===== src/rtl/crc8_frame_seq.sv =====
// Frame sequencer for an external CRC-8 engine: clears it per frame, feeds payload bytes,
// then either appends the CRC to the output stream (mode 0) or checks a received CRC (mode 1).
module crc8_frame_seq #(
    parameter int MAX_LEN = 64,
    parameter int LEN_W   = $clog2(MAX_LEN + 1)
) (
    input  logic             clk,
    input  logic             rst,
    input  logic             mode,
    input  logic             s_valid,
    output logic             s_ready,
    input  logic [7:0]       s_data,
    input  logic             s_last,
    output logic             m_valid,
    input  logic             m_ready,
    output logic [7:0]       m_data,
    output logic             m_last,
    output logic             eng_clr,
    output logic             eng_valid,
    output logic [7:0]       eng_data,
    output logic             eng_mode,
    output logic [7:0]       eng_rx_crc,
    input  logic [7:0]       eng_crc,
    input  logic             eng_ok,
    output logic             busy,
    output logic             done,
    output logic             crc_ok,
    output logic             len_err,
    output logic [LEN_W-1:0] frame_len
);

    typedef enum logic [2:0] {IDLE, CLR, PAYLOAD, APPEND, ABORT, CHECK, DRAIN} state_t;

    state_t           state_reg;
    logic             mode_reg;
    logic [LEN_W-1:0] count_reg;
    logic [7:0]       rx_crc_reg;
    logic             done_reg;
    logic             crc_ok_reg;
    logic             len_err_reg;
    logic [LEN_W-1:0] frame_len_reg;

    logic at_max;
    logic s_fire;

    assign at_max = (count_reg == LEN_W'(MAX_LEN));
    assign s_fire = s_valid && s_ready;

    assign eng_clr    = (state_reg == CLR);
    assign eng_data   = s_data;
    assign eng_mode   = mode_reg;
    assign eng_rx_crc = rx_crc_reg;
    assign busy       = (state_reg != IDLE);
    assign done       = done_reg;
    assign crc_ok     = crc_ok_reg;
    assign len_err    = len_err_reg;
    assign frame_len  = frame_len_reg;

    // Streaming handshakes pass straight through in PAYLOAD, so they are decoded combinationally.
    always_comb begin
        s_ready   = 1'b0;
        m_valid   = 1'b0;
        m_data    = s_data;
        m_last    = 1'b0;
        eng_valid = 1'b0;
        case (state_reg)
            PAYLOAD: begin
                if (!mode_reg) begin
                    s_ready   = m_ready && !at_max;
                    m_valid   = s_valid && !at_max;
                    eng_valid = s_valid && m_ready && !at_max;
                end else begin
                    s_ready   = 1'b1;
                    eng_valid = s_valid && !s_last && !at_max;
                end
            end
            APPEND: begin
                m_valid = 1'b1;
                m_data  = eng_crc;
                m_last  = 1'b1;
            end
            ABORT: begin
                // Inverted CRC guarantees the receiver rejects the truncated frame.
                m_valid = 1'b1;
                m_data  = ~eng_crc;
                m_last  = 1'b1;
            end
            DRAIN: s_ready = 1'b1;
            default: ;
        endcase
    end

    always_ff @(posedge clk) begin
        if (rst) begin
            state_reg     <= IDLE;
            mode_reg      <= 1'b0;
            count_reg     <= '0;
            rx_crc_reg    <= 8'h00;
            done_reg      <= 1'b0;
            crc_ok_reg    <= 1'b0;
            len_err_reg   <= 1'b0;
            frame_len_reg <= '0;
        end else begin
            done_reg <= 1'b0;
            case (state_reg)
                IDLE: begin
                    if (s_valid) begin
                        mode_reg  <= mode;
                        state_reg <= CLR;
                    end
                end
                CLR: begin
                    count_reg <= '0;
                    state_reg <= PAYLOAD;
                end
                PAYLOAD: begin
                    if (!mode_reg) begin
                        if (at_max) begin
                            state_reg <= ABORT;
                        end else if (s_fire) begin
                            count_reg <= count_reg + LEN_W'(1);
                            if (s_last) state_reg <= APPEND;
                        end
                    end else if (s_valid) begin
                        if (s_last) begin
                            rx_crc_reg <= s_data;
                            state_reg  <= CHECK;
                        end else if (at_max) begin
                            state_reg <= DRAIN;
                        end else begin
                            count_reg <= count_reg + LEN_W'(1);
                        end
                    end
                end
                APPEND: begin
                    if (m_ready) begin
                        done_reg      <= 1'b1;
                        crc_ok_reg    <= 1'b0;
                        len_err_reg   <= 1'b0;
                        frame_len_reg <= count_reg;
                        state_reg     <= IDLE;
                    end
                end
                ABORT: begin
                    if (m_ready) state_reg <= DRAIN;
                end
                CHECK: begin
                    done_reg      <= 1'b1;
                    crc_ok_reg    <= eng_ok;
                    len_err_reg   <= 1'b0;
                    frame_len_reg <= count_reg;
                    state_reg     <= IDLE;
                end
                DRAIN: begin
                    if (s_valid && s_last) begin
                        done_reg      <= 1'b1;
                        crc_ok_reg    <= 1'b0;
                        len_err_reg   <= 1'b1;
                        frame_len_reg <= count_reg;
                        state_reg     <= IDLE;
                    end
                end
                default: state_reg <= IDLE;
            endcase
        end
    end

endmodule


===== config.mk =====
export PLATFORM = ihp-sg13g2
export DESIGN_NAME = crc8_frame_seq
export DESIGN_NICKNAME = d
export VERILOG_FILES = /design/src/rtl/crc8_frame_seq.sv
export SDC_FILE = /design/constraint.sdc
export NUM_CORES = 1
export LEC_CHECK = 0
export CORE_MARGIN = 20
export CORE_UTILIZATION = 35
export DETAILED_ROUTE_END_ITERATION = 16
export DONT_BUFFER_PORTS = 1
export GPL_ROUTABILITY_DRIVEN = 0
export MAX_ROUTING_LAYER = Metal4
export PLACE_DENSITY = 0.6
export SLEW_MARGIN = 20
export SYNTH_ARGS = -nofsm -noshare
export SYNTH_HDL_FRONTEND = slang
export SYNTH_SLANG_ARGS = --single-unit
export TNS_END_PERCENT = 20

===== constraint.sdc =====
create_clock -name clk -period 1.04 [get_ports clk]
set_input_delay 0.208 -clock clk [delete_from_list [all_inputs] [get_ports clk]]
set_output_delay 0.208 -clock clk [all_outputs]
set_load 0.005 [all_outputs]

==> results of run 1 <==
## area by class of cell
class	count	area, um2	share of cell area (%)
Inverter	5	34.5	0.769
Timing Repair Buffer	70	717	16.0
Multi-Input combinational cell	201	1940	43.4
Sequential cell	29	1430	31.9
Tie cell	29	210	4.70
Clock buffer	9	131	2.91
Clock inverter	3	16.3	0.364
## critical path, cell delays in order (launching register included)
cell      delay [ps]
dfrbpq_2         190
nor4_2           170
buf_1            100
and3_1           140
nor3_2            50
or2_1            120
## what timing repair did
| item | CTS | global route |
|---|---|---|
| endpoints found under the setup margin | 28 | 42 |
| pin swaps | 26 | 15 |
| setup buffers | 10 | 4 |
| gates resized for setup | 28 | 27 |
## cell usage after synthesis (all sizes together)
| cell | number |
|---|---|
| nor2 | 12 |
| nand2b | 15 |
| dfrbpq | 29 |
| or2 | 10 |
| nand3b | 2 |
| nor4 | 3 |
| tiehi | 1 |
| or3 | 4 |
| and3 | 2 |
| buf | 25 |
| nand4 | 3 |
| inv | 5 |
| and2 | 5 |
| nand2 | 39 |
| a22oi | 4 |
| a21oi | 29 |
| xnor2 | 1 |
| mux2 | 2 |
| o21ai | 29 |
| nor2b | 5 |
| nand3 | 13 |
| a221oi | 10 |
| nor3 | 13 |
## layer usage
layer	wire [um]	part of all wire [%]
Metal2	4120	48
Metal3	4120	48
Metal4	331	3.9
Metal5	0	0
## power groups by stage
stage          Sequential [mW]  Clock (mW)  Combinational, mW
4_1_cts                   1.56       0.632              0.602
3_5_place_dp              1.57           0              0.528
2_1_floorplan             1.57           0              0.379
3_3_place_gp              1.57           0              0.522
6_report                  1.56       0.610              0.686
5_1_grt                   1.56       0.676              0.745
## per-stage QoR
step           hold WS (ps)  utilization (%)  setup WS (ps)
2_1_floorplan           281                -           8.65
3_3_place_gp            273             42.1          -51.1
3_5_place_dp            275             42.1          -68.0
4_1_cts                39.9             45.6           -177
5_1_grt                32.9             47.3           -228
6_report               36.9             47.3           -152
## how the worst max path moves through the flow
stage,cells past startpoint,from,slack [ps],to
4_1_cts,5,state_reg[2],-180,m_data[6]
2_1_floorplan,5,count_reg[0],9,count_reg[3]
6_report,5,count_reg[0],-150,m_valid
3_5_place_dp,7,state_reg[0],-70,count_reg[3]
3_3_place_gp,7,state_reg[0],-50,count_reg[1]
5_1_grt,5,count_reg[0],-230,m_valid
## logic make-up after synthesis
logic type / after synthesis / share of synthesized area, %
AND/OR/NAND/NOR: 126 / 31.7
AO/OA/AOI/OAI: 72 / 20.3
buffers and inverters: 30 / 6.48
flip-flops: 29 / 40.0
multiplexers: 2 / 1.02
XOR/XNOR: 1 / 0.408
other: 1 / 0.204
==> impl_metrics.csv, run 1 <==
group,metric,value,unit
routing,wirelength,8570,um
routing,via_per_inst,5.92,
routing,antenna_left,0,
synth,ys_ff_latch,29,
timing,min_period,1190,ps
routing,drc,0,
synth,syn_area,3550,um2
global_route,grt_use_total,8.09,%
status,violations,"setup timing",
worst_hold_path,hold_depth,1,
power,internal_power,2.19,mW
power,power_density,638,nW/um2
power,ir_worst_vdd,4920,uV
power,p_comb_share,24.0,%
power,sw_frac_of_total,23.3,%
layout,insertedDiodeCount,0,
timing,worst_slack,-152,ps
placed_design,dp_hpwl,6600,um
clock_network,cts_max_level,3,
floorplan,ioPinCount,64,
worst_setup_path,cp.arrival,980,ps
worst_setup_path,rr_startpoint,"state_reg[0]",
synth,synth_top_area_cell,"dfrbpq_1",
synth,yosysSeqAreaShare,40.0,%
placed_design,place_inst,320,
power,p_leak,329,nW
placed_design,placed_area,4000,um2
layout,drive_gt1_share,19.7,%
synth,ys_top_cells_by_area,"dfrbpq_1 (40%), nand2_1 (8.0%), o21ai_1 (7.4%)",
floorplan,die_w,141,um
worst_setup_path,r2r_slack,-110,ps
global_route,antenna_found_initial,0,
global_route,grt_remaining_overflow,0,
synth,yosysWarnings,1,
floorplan,taps,0,
synth,synth_top_area_share,40.0,%
worst_setup_path,crit_type,"reg -> out",
timing,fanout_violations,0,
global_route,use_metal3,9.97,%
layout,design_area,4480,um2
layout,largest_register_ffs,8,
worst_hold_path,hp-class,"in -> reg",
clock_network,ctsHoldBuffers,0,
flow_run,drv_cap,0,
placed_design,port_buffers,0,
global_route,globalRoutemetal2Util,13.5,%
status,status,"finished with violations",
routing,dr.pass1.iters,4,
power,p_total,2.86,mW
layout,area_growth_syn_to_layout,26.1,%
routing,drtIter0Drc,163,
clock_network,clk_pin_slew,40,ps
timing,max_freq,839,MHz
layout,fillers,598,
floorplan,start_util,37.5,%
routing,vias,2047,
worst_hold_path,min-delay-start,"rst",
worst_setup_path,end_kind,"primary output",
worst_setup_path,crit_path_start_kind,"flip-flop",
floorplan,num_rows,25,
timing,rsz0062_at_grt,"true",
worst_setup_path,required,830,ps
floorplan,core_area,9480,um2
global_route,use_metal4,0.237,%
timing,final.setup.tns,-2490,ps
timing,maxSlewViolCount,0,
global_route,grt_pass1_vias,1927,
layout,final_common_cell,"buf_1",
timing,hold_viol_final,0,
timing,clock-skew-final,5.33,ps
layout,fin_cells,346,
routing,wire_per_inst,24.8,um
timing,fin_crit_sh,115,%
power,p_switching,0.665,mW
layout,most-common-layout-cells,"buf_1 (36), nand2_1 (35), o21ai_1 (29), tiehi (29), a21oi_1 (27)",
worst_setup_path,worstRegToRegCells,7,
synth,syn-mean-instance-area,13.6,um2
worst_setup_path,worstPathMaxFanout,2,
global_route,grt-busiest-layer,"Metal2",
clock_network,cts_sinks,29,
timing,worstMarginPinSlew,229,ps
timing,setup_viol,38,
floorplan,die_height,141,um
clock_network,cts-root-buf,"buf_4",
clock_network,cts_made_buffers,9,
clock_network,cts_tree,"done",
worst_hold_path,min_to,"eng_rx_crc[4]",
synth,synth_cell_types,29,
global_route,grt_pass1_wl,12600,um
layout,final_nets,368,
timing,slew_headroom,90.9,%
power,clockPowerShare,21.4,%
floorplan,die-area,19800,um2
clock_network,clock_latency,220,ps
global_route,grt_start_max_net_pins,26,
clock_network,clockBufferDepth,2,
power,pwr-share-seq,54.6,%
synth,synth_cells,261,
worst_setup_path,reg2reg_to,"count_reg[3]",
Note: power is estimated with default switching activity, not from simulation.
==> run 2, diff against run 1 <==
Settings changed: ABC_AREA from default to 1.
==> impl_metrics.csv, run 2 <==
group,metric,value,unit
status,status,"finished with violations",
status,violations,"setup timing",
clock_network,cts_tree,"done",
timing,maxSlewViolCount,0,
timing,hold_viol_final,0,
synth,ys_top_cells_by_area,"dfrbpq_1 (46%), a21oi_1 (9.4%), nor2_1 (5.9%)",
timing,slew_headroom,92.9,%
clock_network,cts_sinks,29,
worst_setup_path,end_kind,"flip-flop",
clock_network,cts_max_level,3,
timing,setup_viol,29,
routing,route.metal3.wl,3120,um
layout,fin_cells,339,
layout,final_common_cell,"buf_1",
global_route,grt_use_total,8.30,%
synth,yosysMostFrequentCell,"a21oi_1",
timing,rsz0062_at_grt,"true",
placed_design,port_buffers,0,
clock_network,cts-root-buf,"buf_4",
global_route,grt_pass1_wl,11400,um
clock_network,cts_made_buffers,9,
synth,synth_top_area_cell,"dfrbpq_1",
layout,fillers,522,
synth,synth_top_area_share,46.1,%
routing,wl_metal4,166,um
clock_network,ctsHoldBuffers,0,
synth,synth_cells,230,
timing,min_period,1250,ps
floorplan,num_rows,24,
routing,wirelength,7270,um
layout,final_nets,357,
timing,max_freq,800,MHz
worst_setup_path,crit_path_start_kind,"flip-flop",
power,power_density,929,nW/um2
clock_network,clock_latency,220,ps
synth,ys_ff_latch,29,
floorplan,die_w,134,um
routing,drtIter0Drc,92,
synth,syn_area,3080,um2
worst_setup_path,cp.arrival,1350,ps
layout,area_growth_syn_to_layout,36.2,%
flow_run,drv_cap,0,
synth,yosysWarnings,1,
routing,antenna_left,0,
layout,post-route-util,49.4,%
floorplan,die-area,17900,um2
worst_setup_path,required,1140,ps
synth,synthFlopType,"dfrbpq_1",
global_route,grt_start_max_net_pins,9,
layout,design_area,4190,um2
synth,synth_cell_types,23,
routing,drc,0,
placed_design,dp_hpwl,5640,um
global_route,grt_pass1_vias,1898,
global_route,grt_remaining_overflow,0,
layout,largest_register_ffs,8,
routing,wl_metal2,3980,um
placed_design,place_inst,309,
worst_setup_path,worstPathMaxFanout,6,
layout,insertedDiodeCount,0,
power,p_total,3.90,mW
layout,most-common-layout-cells,"buf_1 (59), inv_1 (31), tiehi (29)",
routing,dr.pass1.iters,4,
synth,yosysSeqAreaShare,46.1,%
timing,worst_slack,-211,ps
clock_network,clk_pin_slew,40,ps
routing,wire_per_inst,21.4,um
power,p_leak,284,nW
worst_hold_path,hp-class,"in -> reg",
timing,clock-skew-final,7.30,ps
layout,ff_latch_area,1430,um2
routing,via_per_inst,5.09,
timing,final.setup.tns,-4480,ps
timing,worstMarginPinSlew,178,ps
layout,drive_gt1_share,24.5,%
placed_design,placed_area,3750,um2
synth,syn-mean-instance-area,13.4,um2
floorplan,start_util,36.3,%
timing,fin_crit_sh,120,%
floorplan,core_area,8490,um2
layout,multiInputGateArea,1480,um2
floorplan,taps,0,
clock_network,clockBufferDepth,2,
global_route,antenna_found_initial,0,
routing,vias,1724,
timing,fanout_violations,0,
power,ir_worst_vdd,7950,uV
floorplan,ioPinCount,64,
worst_setup_path,crit_type,"reg -> reg",
synth,synth_commonest_cells,"a21oi_1 (32), inv_1 (31), dfrbpq_1 (29)",
floorplan,die_height,134,um
## run 2: final timing paths
path | startpoint | to | slack, ps | cells after the start
hold / removal | rst | len_err | 30 | 1
hold reg to reg | eng_rx_crc[1] | eng_rx_crc[1] | 300 | 2
setup / recovery | state_reg[2] | count_reg[0] | -210 | 10
setup reg to reg | state_reg[2] | count_reg[0] | -210 | 10
## run 2: cell type report
cell class,instances,share of cell area [%]
multi-input cells,149,35.2
flip-flops and latches,29,34.0
repair buffers,80,16.4
inverters,36,5.19
tie cells,29,5.02
clock buffers,13,3.81
clock inverters,3,0.389
## run 2: kinds of logic (layout without fill, tap and decap cells)
| group | count (synthesis) | count (layout) | share of synthesized area [%] |
|---|---|---|---|
| buf+inv | 51 | 132 | 10.4 |
| xor+xnor | 1 | 1 | 0.471 |
| simple gates | 86 | 86 | 23.3 |
| flops | 29 | 29 | 46.1 |
| compound gates | 62 | 62 | 19.4 |
| other cells | 1 | 29 | 0.236 |
## run 2: routing by layer
| layer | vias to the layer above | part of all wire [%] | track usage [%] |
|---|---|---|---|
| Metal3 | 35 | 43 | 9.29 |
| Metal4 | 0 | 2.3 | 0.268 |
| Metal2 | 744 | 55 | 15.0 |
| Metal5 | - | 0 | - |
| Metal1 | 945 | - | - |
## run 2: stage by stage
stage	hold WS (ps)	setup WS, ps
2_1_floorplan	261	-125
3_3_place_gp	267	-197
3_5_place_dp	267	-235
4_1_cts	25.4	-224
5_1_grt	3.44	-308
6_report	30.3	-211
## run 2: critical path, stage by stage, from the launching register on
cell	delay [ps]
dfrbpq_2	210
nor3_2	180
buf_2	130
nand3_1	90
nand2_2	60
nand2_2	50
nand2_2	40
nand2_2	110
buf_2	110
buf_2	80
a21oi_1	60
## run 2: repair_timing
item	4_1_cts	5_1_grt
setup buffers	11	6
gates resized for setup	21	22
endpoints found under the setup margin	39	41
pin swaps	10	8
## run 2: where the power goes
part	switching (mW)	internal (mW)
logic	0.757	0.638
registers	0.0813	1.74
clock network	0.309	0.368
==> run 3, diff against run 2 <==
Settings changed: PLACE_DENSITY 0.6 to 0.54.
==> impl_metrics.csv, run 3 (synthesis gave the netlist of run 2 again) <==
group,metric,value,unit
routing,route.metal3.wl,3060,um
routing,drc,0,
clock_network,cts_max_level,3,
timing,hold_viol_final,0,
clock_network,clock_latency,220,ps
global_route,grt_pass1_vias,1739,
timing,fanout_violations,0,
clock_network,cts_tree,"done",
worst_setup_path,crit_type,"reg -> reg",
timing,worstMarginPinSlew,252,ps
layout,most-common-layout-cells,"buf_1 (55), inv_1 (31), tiehi (29)",
floorplan,core_area,8490,um2
flow_run,drv_cap,0,
timing,max_freq,781,MHz
layout,ff_latch_area,1430,um2
timing,maxSlewViolCount,0,
layout,final_nets,346,
status,violations,"setup timing",
layout,fin_cells,328,
layout,insertedDiodeCount,0,
worst_setup_path,crit_chain,"inv_4 > nor3_2 > buf_1 > nand3_1 > nand2_2 > nand2_2 > nand2_2 > nand2_2 > buf_2 > buf_1 > a21oi_1",
power,ir_worst_vdd,11900,uV
clock_network,ctsHoldBuffers,0,
global_route,grt_start_max_net_pins,9,
layout,drive_gt1_share,22.9,%
power,internal_power,2.71,mW
worst_setup_path,end_kind,"flip-flop",
clock_network,cts-root-buf,"buf_4",
floorplan,num_rows,24,
worst_setup_path,cp_num_buf_inv,4,
status,status,"finished with violations",
timing,slew_headroom,90.0,%
routing,dr.max_layer_used,"Metal4",
global_route,grt_remaining_overflow,0,
worst_hold_path,hp-class,"in -> reg",
power,p_comb_share,34.6,%
timing,clock-skew-final,4.68,ps
routing,wirelength,6890,um
worst_setup_path,cp.arrival,1380,ps
worst_setup_path,critPathTopFamily,"simple AND/OR/NAND/NOR gates",
layout,fillers,535,
power,p_switching,1.10,mW
routing,wire_per_inst,21.0,um
timing,worst_slack,-240,ps
floorplan,start_util,36.3,%
global_route,grt_use_total,7.69,%
floorplan,die-area,17900,um2
power,clockPowerShare,17.5,%
layout,multiInputGateArea,1460,um2
power,pwr-share-seq,47.9,%
floorplan,die_height,134,um
global_route,grt_pass1_wl,10700,um
timing,rsz0062_at_grt,"true",
worst_setup_path,critPathSlowestCell,"dfrbpq_2",
timing,setup_viol,39,
worst_setup_path,crit_path_start_kind,"flip-flop",
timing,final.setup.tns,-4450,ps
power,sw_frac_of_total,28.9,%
routing,wl_metal4,141,um
worst_setup_path,required,1140,ps
routing,antenna_left,0,
power,p_leak,290,nW
routing,vias,1665,
routing,via_per_inst,5.08,
placed_design,place_inst,307,
timing,min_period,1280,ps
clock_network,cts_sinks,29,
worst_setup_path,cp_common_cell,"nand2_2",
worst_setup_path,worstPathMaxFanout,7,
layout,final_common_cell,"buf_1",
layout,largest_register_ffs,8,
floorplan,die_w,134,um
power,power_density,928,nW/um2
clock_network,cts_made_buffers,9,
clock_network,clk_pin_slew,40,ps
worst_setup_path,cp_slowest_stage_delay,210,ps
placed_design,port_buffers,0,
layout,area_growth_syn_to_layout,33.5,%
placed_design,dp_hpwl,5460,um
clock_network,clockBufferDepth,2,
floorplan,taps,0,
timing,hold_ws,37.7,ps
power,p_total,3.81,mW
timing,fin_crit_sh,123,%
routing,drtIter0Drc,66,
routing,wl_metal2,3690,um
routing,dr.pass1.iters,4,
floorplan,ioPinCount,64,
global_route,antenna_found_initial,0,
[run 3: final cells by class]
| class | instances | share of cell area (%) |
|---|---|---|
| multi-input combinational | 149 | 35.6 |
| inverter | 36 | 5.38 |
| timing repair buffer | 69 | 14.9 |
| clock buffer | 13 | 3.88 |
| clock inverter | 3 | 0.397 |
| sequential | 29 | 34.7 |
| tie | 29 | 5.12 |
[run 3: power by group through the flow]
stage                     sequential [mW]  combinational [mW]  clock, mW
after global routing                 1.84                1.47      0.748
after floorplan                      1.83               0.674          0
after detailed placement             1.84                1.10          0
after CTS                            1.83                1.21      0.692
final                                1.83                1.32      0.668
after global placement               1.84                1.09          0
[run 3: per-stage QoR]
step                util (%)  worst slack, ps  instance area (um2)
finish                  48.4             -240                 4110
global route            48.4             -290                 4110
CTS                     47.0             -198                 3990
detailed placement      43.3             -209                 3670
global placement        43.3             -221                 3670
floorplan                  -             -125                 3290
[run 3: repair_timing]
item / CTS / global route
gates cloned: 0 / 0
setup endpoints to repair: 40 / 42
hold endpoints to repair: 0 / 0
setup buffers: 4 / 1
pin swaps: 8 / 3
resized for setup: 29 / 20
[run 3: path summary, 6_finish.rpt]
kind	from	endpoint	slack (ps)	depth (start not counted)
worst max-delay path	state_reg[1]	count_reg[0]	-240	11
worst min-delay path	rst	len_err	40	1
worst max register to register	state_reg[1]	count_reg[0]	-240	11
worst min register to register	eng_rx_crc[4]	eng_rx_crc[4]	300	2
[run 3: metal layers]
metal | track usage [%] | vias to the layer above
Metal2 | 13.7 | 723
Metal1 | - | 926
Metal3 | 8.95 | 16
Metal5 | - | -
Metal4 | 0.0268 | 0
